[src/rtl/ps2_pkg.sv]
// ps2_pkg: shared PS/2 host state encoding, keyboard command bytes and parity helper
package ps2_pkg;
  typedef enum logic [2:0] {IDLE, INHIBIT, START, SHIFT, ACK, RECOVER} state_t;
  localparam logic [7:0] CMD_SET_LED = 8'hED;
  localparam logic [7:0] CMD_ENABLE  = 8'hF4;
  localparam logic [7:0] CMD_RESET   = 8'hFF;
  function automatic logic odd_par(input logic [7:0] b);
    return ~^b;
  endfunction
endpackage

[src/rtl/ps2_sync_edge.sv]
// ps2_sync_edge: 2-flop synchronizers for ps2Clk/ps2Dat plus falling-edge pulse on the clock
module ps2_sync_edge (
  input  logic iCLK,
  input  logic reset,
  input  logic clk_in,
  input  logic dat_in,
  output logic clk_s,
  output logic dat_s,
  output logic clk_fall
);
  logic [2:0] cq;
  logic [1:0] dq;
  always_ff @(posedge iCLK or negedge reset)
    if (!reset) begin
      cq <= 3'b111;
      dq <= 2'b11;
    end else begin
      cq <= {cq[1:0], clk_in};
      dq <= {dq[0], dat_in};
    end
  assign clk_s    = cq[1];
  assign dat_s    = dq[1];
  assign clk_fall = cq[2] & ~cq[1];
endmodule

[src/rtl/ps2_host_tx.sv]
// ps2_host_tx: PS/2 host-to-device byte transmitter with ACK/NACK reporting.
// Define PS2_TX_WDOG_EN to add the TIMEOUT_CYC inter-edge watchdog.
module ps2_host_tx
  import ps2_pkg::*;
#(
  parameter int INHIBIT_CYC = 10800,
  parameter int TIMEOUT_CYC = 2160000
) (
  input  logic       iCLK,
  input  logic       reset,
  input  logic [7:0] tx_data,
  input  logic       tx_start,
  input  logic       ps2_clk_in,
  input  logic       ps2_dat_in,
  output logic       ps2_clk_oe,
  output logic       ps2_dat_oe,
  output logic       tx_busy,
  output logic       tx_done,
  output logic       tx_err
);
  localparam int IW = $clog2(INHIBIT_CYC + 1);
  state_t state, state_n;
  logic [IW-1:0] icnt, icnt_n;
  logic [3:0] ecnt, ecnt_n;
  logic [8:0] frame, frame_n;
  logic done_n, err_n, clk_s, dat_s, clk_fall, wdog_hit, inh_last;
  ps2_sync_edge u_sync (
    .iCLK    (iCLK),
    .reset   (reset),
    .clk_in  (ps2_clk_in),
    .dat_in  (ps2_dat_in),
    .clk_s   (clk_s),
    .dat_s   (dat_s),
    .clk_fall(clk_fall)
  );
`ifdef PS2_TX_WDOG_EN
  localparam int WW = $clog2(TIMEOUT_CYC + 1);
  logic [WW-1:0] wcnt;
  logic wait_dev;
  assign wait_dev = state inside {START, SHIFT, ACK};
  // wcnt equals the number of cycles elapsed since the last device falling edge
  always_ff @(posedge iCLK or negedge reset)
    if (!reset) wcnt <= '0;
    else wcnt <= (clk_fall || !wait_dev) ? WW'(1) : wcnt + 1'b1;
  assign wdog_hit = wait_dev && !clk_fall && wcnt == WW'(TIMEOUT_CYC - 1);
`else
  assign wdog_hit = TIMEOUT_CYC < 0;
`endif
  assign inh_last   = icnt == IW'(INHIBIT_CYC - 1);
  assign ps2_clk_oe = state == INHIBIT;
  assign ps2_dat_oe = (state == INHIBIT && inh_last) || state == START ||
                      (state == SHIFT && !frame[ecnt - 4'd1]);
  assign tx_busy    = state != IDLE;
  always_comb begin
    state_n = state;
    icnt_n  = icnt;
    ecnt_n  = ecnt;
    frame_n = frame;
    done_n  = 1'b0;
    err_n   = 1'b0;
    if (wdog_hit) begin
      state_n = IDLE;
      err_n   = 1'b1;
    end else
      case (state)
        IDLE: if (tx_start) begin
          frame_n = {odd_par(tx_data), tx_data};
          icnt_n  = '0;
          ecnt_n  = '0;
          state_n = INHIBIT;
        end
        INHIBIT: begin
          icnt_n  = inh_last ? icnt : icnt + 1'b1;
          state_n = inh_last ? START : INHIBIT;
        end
        START: if (clk_fall) begin
          ecnt_n  = 4'd1;
          state_n = SHIFT;
        end
        SHIFT: if (clk_fall) begin
          ecnt_n  = ecnt + 4'd1;
          state_n = ecnt == 4'd9 ? ACK : SHIFT;
        end
        ACK: if (clk_fall) begin
          done_n  = ~dat_s;
          err_n   = dat_s;
          state_n = RECOVER;
        end
        RECOVER: state_n = (clk_s && dat_s) ? IDLE : RECOVER;
        default: state_n = IDLE;
      endcase
  end
  always_ff @(posedge iCLK or negedge reset)
    if (!reset) begin
      state   <= IDLE;
      icnt    <= '0;
      ecnt    <= '0;
      frame   <= '0;
      tx_done <= 1'b0;
      tx_err  <= 1'b0;
    end else begin
      state   <= state_n;
      icnt    <= icnt_n;
      ecnt    <= ecnt_n;
      frame   <= frame_n;
      tx_done <= done_n;
      tx_err  <= err_n;
    end
endmodule

[config.mk]
export PLATFORM = ihp-sg13g2
export DESIGN_NAME = ps2_host_tx
export DESIGN_NICKNAME = d
export VERILOG_FILES = /design/src/rtl/ps2_pkg.sv /design/src/rtl/ps2_sync_edge.sv /design/src/rtl/ps2_host_tx.sv
export SDC_FILE = /design/constraint.sdc
export NUM_CORES = 1
export LEC_CHECK = 0
export ABC_AREA = 1
export BUFFER_PORTS_ARGS = -buffer_cell sg13g2_buf_2
export CAP_MARGIN = 20
export CORE_MARGIN = 25
export CORE_UTILIZATION = 30
export CTS_BUF_LIST = sg13g2_buf_2 sg13g2_buf_4 sg13g2_buf_8
export DETAILED_ROUTE_END_ITERATION = 10
export HOLD_SLACK_MARGIN = 0.08
export PLACE_DENSITY = 0.55
export REMOVE_ABC_BUFFERS = 1
export SLEW_MARGIN = 25
export SYNTH_ARGS = -nofsm -noshare
export SYNTH_HDL_FRONTEND = slang
export SYNTH_HIERARCHICAL = 1
export SYNTH_SLANG_ARGS = --single-unit
[constraint.sdc]
create_clock -name iCLK -period 2.9 [get_ports iCLK]
set_input_delay 0.435 -clock iCLK [delete_from_list [all_inputs] [get_ports iCLK]]
set_output_delay 0.435 -clock iCLK [all_outputs]
set_load 0.01 [all_outputs]
# Word level (Yosys, flattened, before mapping)
# Index checks and enable logic that the tools add are counted.
# op_classes
add_sub_neg	3
order_cmp	1
n_mux	21
reduce_logical	15
n_bitwise	3
eq_ne	12
# op_table
op	count
2-to-1 mux 14 bit	2
case mux 14 bit (2 select lines)	1
2-to-1 mux 3 bit	6
case mux 3 bit (6 select lines)	1
adder 14 x 1 -> 14 bit (second input constant)	1
equality test 14 bit (second input constant)	1
2-to-1 mux 4 bit	3
case mux 4 bit (3 select lines)	1
!= test 2 bit (second input constant)	5
AND reduction 4 bit	2
XNOR reduction 8 bit	1
equality test 3 x 2 -> 1 bit (second input constant)	2
equality test 3 bit (second input constant)	2
nonzero test 3 bit	2
less-than comparator 4 x 5 -> 1 bit (second input constant)	1
2-to-1 mux 1 bit	5
adder 4 x 1 -> 4 bit (second input constant)	1
binary-select mux 1 bit (select 4 bit)	1
equality test 4 bit (second input constant)	1
subtractor 4 x 1 -> 4 bit (second input constant)	1
equality test 3 x 1 -> 1 bit (second input constant)	1
logical AND 1 bit	3
logical NOT 3 bit	1
AND reduction 3 bit	1
other kinds (7)	9
# word_totals
register_bits	37
in_bits	13
output_inout_bits	5
wordCells	63

# Longest topological paths before layout
# Gate-level depths: netlist (run 1).
# depth
ltp_word	6
ltp_mapped	9
depth_no_buf	9

# Cells and area by module
# The synthesis (run 1) kept the hierarchy.
# by_module_without_submodules
mod	area_per_inst_um2	seq_area_each_um2	instances	cells_per_inst
ps2_host_tx	3028.1	1567.6	1	194
ps2_sync_edge	283.0	244.9	1	10

# Least setup slack after synthesis (run 1)
# No wires, ideal clock.
# synth_timing
path_type	register to output
start	register icnt[0]
end	output port ps2_dat_oe
required_time_ns	2.465
path_stages_with_launch	7
n_path_buf	0
arrival_ns	0.778
slack_ns	1.687
cell_sequence	dfrbpq_1 -> nand3_1 -> nor2_1 -> nand4_1 -> o21ai_1 -> inv_1 -> o21ai_1
# synth_between
elab_chain_len	4
# synth_rtl
item	line	text
from (decl)	ps2_host_tx.sv:23	logic [IW-1:0] icnt, icnt_n;
from (signal assigned)	ps2_host_tx.sv:103	icnt <= icnt_n;
equality test 14 bit	ps2_host_tx.sv:49	assign inh_last = icnt == IW'(INHIBIT_CYC - 1);
logical AND 1 bit	ps2_host_tx.sv:51	assign ps2_dat_oe = (state == INHIBIT && inh_last) || state == START ||
logical OR 1 bit (2 in a row)	ps2_host_tx.sv:51	
to (decl)	ps2_host_tx.sv:16	output logic ps2_dat_oe,
# Every way passes these cells.

# Worst setup path after layout (run 1)
# Same ends and word-level chain as after synthesis.

==> results of run 1 <==
==> stage by stage <==
step / std cells / power (uW) / utilization, % / area, um^2
2_1_floorplan: 202 / 1190 / - / 3290
3_3_place_gp: 227 / 1320 / 33.0 / 3510
3_5_place_dp: 227 / 1320 / 33.0 / 3510
4_1_cts: 239 / 1550 / 34.4 / 3650
5_1_grt: 239 / 1630 / 34.4 / 3650
6_report: 239 / 1530 / 34.4 / 3650
==> worst max-delay path: stages, from the launching register on <==
cell and delay [ns]:
dfrbpq_1 0.22, nand3_1 0.15, nor2_1 0.11, nand4_1 0.18, o21ai_1 0.13, inv_1 0.08
o21ai_1 0.05, buf_2 0.11
==> kinds of logic after synthesis <==
family / share of synthesized area, %
AO/OA/AOI/OAI: 11.1
multiplexers: 4.38
XOR/XNOR: 3.07
flip-flops: 54.7
buffers and inverters: 6.25
AND/OR/NAND/NOR: 20.5
==> power by group <==
group / internal (uW) / switching, uW / total, uW
clock network: 116 / 109 / 226
registers: 857 / 56.6 / 914
logic: 155 / 238 / 393
==> registers in the layout, indices dropped and copies added, names as in the netlist <==
| signal | flops |
|---|---|
| state | 3 |
| frame | 9 |
| icnt | 14 |
| tx_err | 1 |
| ecnt | 4 |
| u_sync/cq | 3 |
| tx_done | 1 |
| u_sync/dq | 2 |
==> final timing paths <==
path / to / slack (ns) / cells past startpoint
setup / recovery: ps2_dat_oe / 1.22 / 7
hold / removal: u_sync/dq[1]$_DFF_PN1_ / 0.20 / 0
setup reg to reg: icnt[12]$_DFFE_PN0P_ / 1.53 / 8
hold reg to reg: u_sync/dq[1]$_DFF_PN1_ / 0.20 / 0
max in group asynchronous: icnt[10]$_DFFE_PN0P_ / 1.92 / 3
min in group asynchronous: frame[2]$_DFFE_PN0P_ / 0.46 / 1
==> synth_stat cells, types with 4 or more instances <==
cell type | count | area share (%)
nand3_1 | 14 | 3.8
nand4_1 | 5 | 1.6
nand2_1 | 18 | 3.9
o21ai_1 | 16 | 4.4
nor3_1 | 4 | 1.1
inv_1 | 33 | 5.4
a22oi_1 | 4 | 1.3
nor2_1 | 20 | 4.4
mux2_1 | 8 | 4.4
xnor2_1 | 6 | 2.6
dfrbpq_1 | 37 | 55
a21oi_1 | 18 | 4.9
==> layout make-up <==
type / instances / area share, %
flip-flops and latches: 37 / 49.6
multi-input cells: 131 / 35.4
repair buffers: 25 / 5.81
inverters: 34 / 5.21
clock buffers: 9 / 3.57
clock inverters: 3 / 0.447
==> per-layer routing <==
metal / vias to the layer above / global-route usage, % / share of wire [%]
Metal4: 0 / 0 / 0.83
Metal2: 599 / 7.61 / 52
Metal1: 784 / - / -
Metal3: 14 / 5.98 / 47
Metal5: - / 0 / 0
==> impl_metrics.yaml, run 1 <==
run_status:
  outcome: "complete, no violations"
clocking:
  cts_buffers: 9
  path_clk_slew_ns: 0.04
  clkSinkCount: 37
  postCtsSetupBuffers: 0
  clockRootBuffer: "buf_4"
  cts_tree: "built"
  hold_buffers: 0
  htreeDepth: 3
  worstSkewPairLatency_ns: 0.22
  cts_resized: 0
  clockBufferDepth: 2
timing:
  fmax_mhz: 594
  post-route-min-period_ns: 1.68
  tightest_slew_ns: 0.334
  drv_fanout: 0
  rsz0062_at_grt: "false"
  tns_ns: 0
  hold_violations: 0
  fin_hold_ws_ns: 0.195
  final.period_utilization_pct: 58.0
  finalSetupViolCount: 0
  skew_ns: 0.00336
  setup_slack_ns: 1.22
  slew_headroom_pct: 86.7
  drv_slew: 0
worst_setup_path:
  worst_ep_arrival_time_ns: 1.25
  crit_type: "flop to primary output"
  rr_startpoint: "state[2]$_DFFE_PN0P_"
  cp_max_fo: 5
  cp.required_ns: 2.47
  cp-start-kind: "flop"
  crit_start: "icnt[0]$_DFFE_PN0P_"
  crit_path_end_kind: "primary output"
final_layout:
  final_common_cell: "dfrbpq_1"
  syn2layout_area_growth_pct: 10.4
  multi_input_area_um2: 1290
  fill_cells: 703
  seq_area_um2: 1810
  diodes: 0
  nNetsFinal: 251
  final_cell_mix: "dfrbpq_1, inv_1, nor2_1"
  drive_gt1_share_pct: 13.0
pwr:
  peakVddDrop_uv: 2870
  p_leak_uw: 0.448
  power.density_nw_per_um2: 419
global_routing:
  grt_pass1_vias: 1489
  track_usage_pct: 3.36
  grt_antenna_before_repair: 0
  overflow: 0
  grt_max_degree: 9
  grt_pass1_wl_um: 8900
floorplan:
  dieHeight_um: 155
  die-area_um2: 24000
  rows: 27
  io_pins: 18
  die_w_um: 155
  n_tap_cell: 0
  core_area_um2: 10600
  initial_utilization_pct: 31.1
route:
  drt_wl_total_um: 5310
  wl_metal3_um: 2500
  antenna_left: 0
  viasPerCell: 5.85
  drc_errors: 0
  dr_total_vias: 1397
  dr.first_iter.drc_count: 75
  firstDrtPassIters: 4
  wl_metal2_um: 2760
  wl_per_cell_um: 22.2
  dr_wl_metal4_um: 44
synth:
  yosysUniqueCellTypes: 24
  netlist_area_um2: 3310
  synth.yosys.seq_area_share_pct: 54.7
  synthesis.instances: 204
  synth_seq_cells: 37
  synth_warnings: 4
  syn_area_per_cell_um2: 16.2
  ys.flop_type: "dfrbpq_1"
placed_design:
  port_buffers: 17
  place_hpwl_um: 4140
  place_congestion: 0.499
  pre_cts_ws_ns: 1.45
job:
  cap_violations: 0
min_path:
  holdCritPathClass: "flop to flop"
  worstHoldStart: "u_sync/dq[0]$_DFF_PN1_"
(Power assumes the default switching activity.)
==> run 2, diff against run 1 <==
- PLACE_DENSITY: 0.55 -> 0.56
- clock period: 2.9 -> 1.5 ns (I/O delays scaled with it)
==> impl_metrics.yaml, run 2 (synthesis gave the netlist of run 1 again) <==
worst_setup_path:
  cp_num_buf_inv: 2
  crit_slowest_cell: "dfrbpq_1"
  worst_ep_arrival_time_ns: 1.19
  rrSetupSlack_ns: 0.16
  crit_path_end_kind: "primary output"
  cpMostUsedCell: "o21ai_1"
  rr_startpoint: "icnt[0]$_DFFE_PN0P_"
  cp_max_fo: 5
  crit_type: "flop to primary output"
  crit_chain: "nand3_1, nor2_1, nand4_1, o21ai_1, inv_1, o21ai_1, buf_2"
  cpPeakStageDelay_ns: 0.21
  cp_top_family: "simple AND/OR/NAND/NOR gates"
  cp-start-kind: "flop"
  reg2reg_to: "icnt[13]$_DFFE_PN0P_"
  cp.required_ns: 1.27
  worst_r2r_path_depth: 10
pwr:
  power.internal_uw: 2200
  swShare_pct: 26.1
  comb_power_share_pct: 25.6
  p_seq_share_pct: 59.4
  power.density_nw_per_um2: 799
  clkPwrFrac_pct: 15.0
  p_leak_uw: 0.443
  power.switching_uw: 775
  peakVddDrop_uv: 6080
  p_total_uw: 2970
clocking:
  cts_tree: "built"
  cts_buffers: 9
  path_clk_slew_ns: 0.04
  clkSinkCount: 37
  worstSkewPairLatency_ns: 0.22
  clockRootBuffer: "buf_4"
  clockBufferDepth: 2
  htreeDepth: 3
timing:
  final.period_utilization_pct: 94.7
  tns_ns: 0
  slew_headroom_pct: 86.8
  skew_ns: 0.00204
  drv_fanout: 0
  rsz0062_at_grt: "true"
  tightest_slew_ns: 0.330
  setup_slack_ns: 0.0802
  fmax_mhz: 704
  hold_violations: 0
  post-route-min-period_ns: 1.42
  finalSetupViolCount: 0
  drv_slew: 0
route:
  drt_wl_total_um: 5190
  firstDrtPassIters: 4
  antenna_left: 0
  viasPerCell: 5.73
  dr.first_iter.drc_count: 66
  dr_wl_metal4_um: 61
  drc_errors: 0
  wl_metal3_um: 2370
  wl_metal2_um: 2760
  routed.top_layer: "Metal4"
  dr_total_vias: 1409
  wl_per_cell_um: 21.1
placed_design:
  place_congestion: 0.484
  place_hpwl_um: 3910
  place_area_um2: 3540
  port_buffers: 17
  pre_cts_ws_ns: 0.212
floorplan:
  dieHeight_um: 155
  die-area_um2: 24000
  core_area_um2: 10600
  io_pins: 18
  rows: 27
  n_tap_cell: 0
  initial_utilization_pct: 31.1
  die_w_um: 155
final_layout:
  nNetsFinal: 258
  diodes: 0
  reg_top3: "icnt (14), frame (9), ecnt (4)"
  final_cell_mix: "dfrbpq_1, inv_1, nor2_1"
  drive_gt1_share_pct: 13.4
  fill_cells: 706
  final_common_cell: "dfrbpq_1"
  final_util_pct: 35.0
  regMostFlops: "icnt"
  largest_reg_flops: 14
  syn2layout_area_growth_pct: 12.3
  fin_area_um2: 3720
global_routing:
  grt_pass1_wl_um: 8530
  grt_antenna_before_repair: 0
  grt_max_degree: 9
  track_usage_pct: 3.20
  grt_pass1_vias: 1510
  overflow: 0
min_path:
  min_to: "u_sync/cq[0]$_DFF_PN1_"
  whs_path_depth: 2
  holdCritPathClass: "input port to flop"
  worstHoldStart: "ps2_clk_in"
run_status:
  outcome: "complete, no violations"
job:
  cap_violations: 0
## run 2: cell types whose count changed in the layout (fill, tap and decap cells not counted)
cell | before | now
buf_1 | 8 | 13
buf_2 | 17 | 18
dlygate4sd3_1 | 0 | 1
nor2b_1 | 2 | 1
nor2b_2 | 0 | 1
## run 2: timing repair
item	in CTS	in global routing
pin swaps	2	1
hold buffers	0	1
resized for setup	0	1
setup buffers	1	1
hold endpoints to repair	0	1
setup endpoints to repair	1	4
## run 2: area by class of cell
| type | count | area [um^2] | area share (%) |
|---|---|---|---|
| Timing Repair Buffer | 32 | 274 | 7.37 |
| Multi-Input combinational cell | 131 | 1300 | 34.8 |
| Sequential cell | 37 | 1810 | 48.7 |
| Inverter | 34 | 191 | 5.12 |
| Clock inverter | 3 | 16.3 | 0.439 |
| Clock buffer | 9 | 131 | 3.51 |
## run 2: stage by stage
stage | std cells | hold slack [ns]
6_report | 246 | 0.105
5_1_grt | 246 | 0.0817
2_1_floorplan | 202 | 0.184
4_1_cts | 244 | 0.0911
3_5_place_dp | 231 | 0.184
3_3_place_gp | 231 | 0.185
## run 2: how the worst max path moves through the flow
stage               cells after the start                  end  slack (ns)                  from
finish                                  7           ps2_dat_oe        0.08   icnt[0]$_DFFE_PN0P_
global route                            8           ps2_dat_oe       -0.08   ecnt[1]$_DFFE_PN0P_
CTS                                     7           ps2_dat_oe        0.03   icnt[0]$_DFFE_PN0P_
detailed placement                      7  ecnt[3]$_DFFE_PN0P_        0.21  state[2]$_DFFE_PN0P_
global placement                        7  ecnt[3]$_DFFE_PN0P_        0.18  state[2]$_DFFE_PN0P_
floorplan                               8  icnt[3]$_DFFE_PN0P_        0.05  state[2]$_DFFE_PN0P_
## run 2: worst reg2reg max path, stage by stage (launching register included)
cell	delay, ns
dfrbpq_1	0.21
nand3_1	0.12
buf_1	0.11
nor3_2	0.10
nand4_1	0.18
nor3_2	0.14
nand4_1	0.13
nand2_1	0.07
nand2_1	0.05
nand2_1	0.04
nand2_1	0.05
## run 2: routing by layer
| layer | track usage (%) | vias up |
|---|---|---|
| Metal1 | - | 796 |
| Metal2 | 7.15 | 602 |
| Metal3 | 5.78 | 11 |
| Metal4 | 0 | 0 |
| Metal5 | 0 | - |
## run 2: power by group through the flow
stage	Sequential, uW	Clock (uW)	Combinational, uW
5_1_grt	1790	495	875
3_3_place_gp	1790	0	766
3_5_place_dp	1780	0	764
2_1_floorplan	1750	0	549
4_1_cts	1770	458	769
6_report	1760	446	760
==> run 3, diff against run 2 <==
--- a/config.mk
+++ b/config.mk
@@ -10,2 +10,3 @@
 export CAP_MARGIN = 20
+export CORE_ASPECT_RATIO = 0.6
 export CORE_MARGIN = 25
==> constraint.sdc (replaced) <==
create_clock -name iCLK -period 1.5 [get_ports iCLK]
set_input_delay 0.375 -clock iCLK [delete_from_list [all_inputs] [get_ports iCLK]]
set_output_delay 0.375 -clock iCLK [all_outputs]
set_load 0.01 [all_outputs]
==> impl_metrics.yaml, run 3 (synthesis gave the netlist of run 1 again) <==
placed_design:
  dpl.cell_count: 229
  pre_cts_ws_ns: 0.0503
  port_buffers: 17
  place_congestion: 0.471
  place_area_um2: 3540
  place_hpwl_um: 4410
final_layout:
  fill_cells: 701
  fin_area_um2: 3920
  final_cell_mix: "inv_1, buf_1, dfrbpq_1"
  drive_gt1_share_pct: 17.2
  final_common_cell: "inv_1"
  regMostFlops: "icnt"
  reg_top3: "icnt (14), frame (9), ecnt (4)"
  seq_area_um2: 1820
  syn2layout_area_growth_pct: 18.5
  diodes: 0
  nNetsFinal: 280
  largest_reg_flops: 14
  fin_cells: 268
  multi_input_area_um2: 1320
min_path:
  whs_path_depth: 0
  holdCritPathClass: "flop to flop"
route:
  drc_errors: 0
  antenna_left: 0
  firstDrtPassIters: 4
  wl_per_cell_um: 23.4
  dr.first_iter.drc_count: 77
  dr_total_vias: 1587
  drt_wl_total_um: 6260
  viasPerCell: 5.92
timing:
  setup_slack_ns: -0.118
  skew_ns: 0.00484
  post-route-min-period_ns: 1.62
  tns_ns: -0.185
  slew_headroom_pct: 87.0
  drv_fanout: 0
  fmax_mhz: 618
  tightest_slew_ns: 0.326
  hold_violations: 0
  finalSetupViolCount: 2
  rsz0062_at_grt: "true"
  final.period_utilization_pct: 108
  drv_slew: 0
floorplan:
  n_tap_cell: 0
  dieHeight_um: 131
  core_area_um2: 10700
  die-area_um2: 24400
  die_w_um: 186
  initial_utilization_pct: 30.9
  rows: 21
  io_pins: 18
worst_setup_path:
  cp_max_fo: 3
  cp.required_ns: 1.12
  rrSetupSlack_ns: -0.07
  worst_ep_arrival_time_ns: 1.24
  crit_path_end_kind: "primary output"
  crit_type: "flop to primary output"
  cp-start-kind: "flop"
  worst_r2r_path_depth: 18
global_routing:
  grt_antenna_before_repair: 0
  overflow: 0
  grt_max_degree: 9
  grt_pass1_wl_um: 9910
  grt_pass1_vias: 1704
  track_usage_pct: 3.67
clocking:
  hold_buffers: 0
  cts_buffers: 9
  clockRootBuffer: "buf_4"
  path_clk_slew_ns: 0.04
  htreeDepth: 3
  clockBufferDepth: 2
  worstSkewPairLatency_ns: 0.23
  clkSinkCount: 37
  cts_tree: "built"
pwr:
  p_total_uw: 3080
  power.density_nw_per_um2: 786
  p_leak_uw: 0.438
  peakVddDrop_uv: 5880
job:
  cap_violations: 0
run_status:
  failed_checks: "setup timing"
  outcome: "complete, but fails checks"
==> run 3: metal layers <==
layer	vias up	wire (um)	global-route usage, %
Metal1	840	-	-
Metal2	714	2930	8.01
Metal3	33	3110	6.60
Metal4	0	215	0.201
Metal5	-	0	0
==> run 3: through the flow <==
step / hold WS (ns) / util (%)
6_report: 0.196 / 36.6
5_1_grt: 0.202 / 36.6
4_1_cts: 0.197 / 36.9
3_5_place_dp: 0.185 / 33.1
3_3_place_gp: 0.184 / 33.1
2_1_floorplan: 0.184 / -
==> run 3: final timing paths <==
path / end / start
max: ps2_dat_oe / icnt[1]$_DFFE_PN0P_
min: u_sync/dq[1]$_DFF_PN1_ / u_sync/dq[0]$_DFF_PN1_
max reg2reg: icnt[4]$_DFFE_PN0P_ / icnt[1]$_DFFE_PN0P_
min reg2reg: u_sync/dq[1]$_DFF_PN1_ / u_sync/dq[0]$_DFF_PN1_
max in group asynchronous: icnt[0]$_DFFE_PN0P_ / reset
min in group asynchronous: icnt[8]$_DFFE_PN0P_ / reset
==> run 3: power breakdown <==
group	internal (uW)	switching, uW
clock network	226	236
registers	1670	114
logic	341	500
==> run 3: what timing repair did <==
| item | CTS | global route |
|---|---|---|
| gates cloned | 0 | 0 |
| setup buffers | 32 | 7 |
| pin swaps | 5 | 8 |
| resized for setup | 8 | 5 |
| endpoints found under the setup margin | 1 | 14 |
==> run 3: area by class of cell <==
type                            instances  share of cell area (%)
Inverter                               34                    4.90
Sequential cell                        37                    46.4
Multi-Input combinational cell        131                    33.6
Clock buffer                            9                    3.33
Clock inverter                          3                   0.416
Timing Repair Buffer                   54                    11.3
==> run 3: worst max-delay path: stages (launching register included) <==
cell      delay [ns]
dfrbpq_2        0.20
nand3_1         0.10
buf_2           0.10
nor2_2          0.05
buf_1           0.08
nand4_1         0.15
o21ai_1         0.13
inv_1           0.06
o21ai_1         0.04
buf_2           0.11
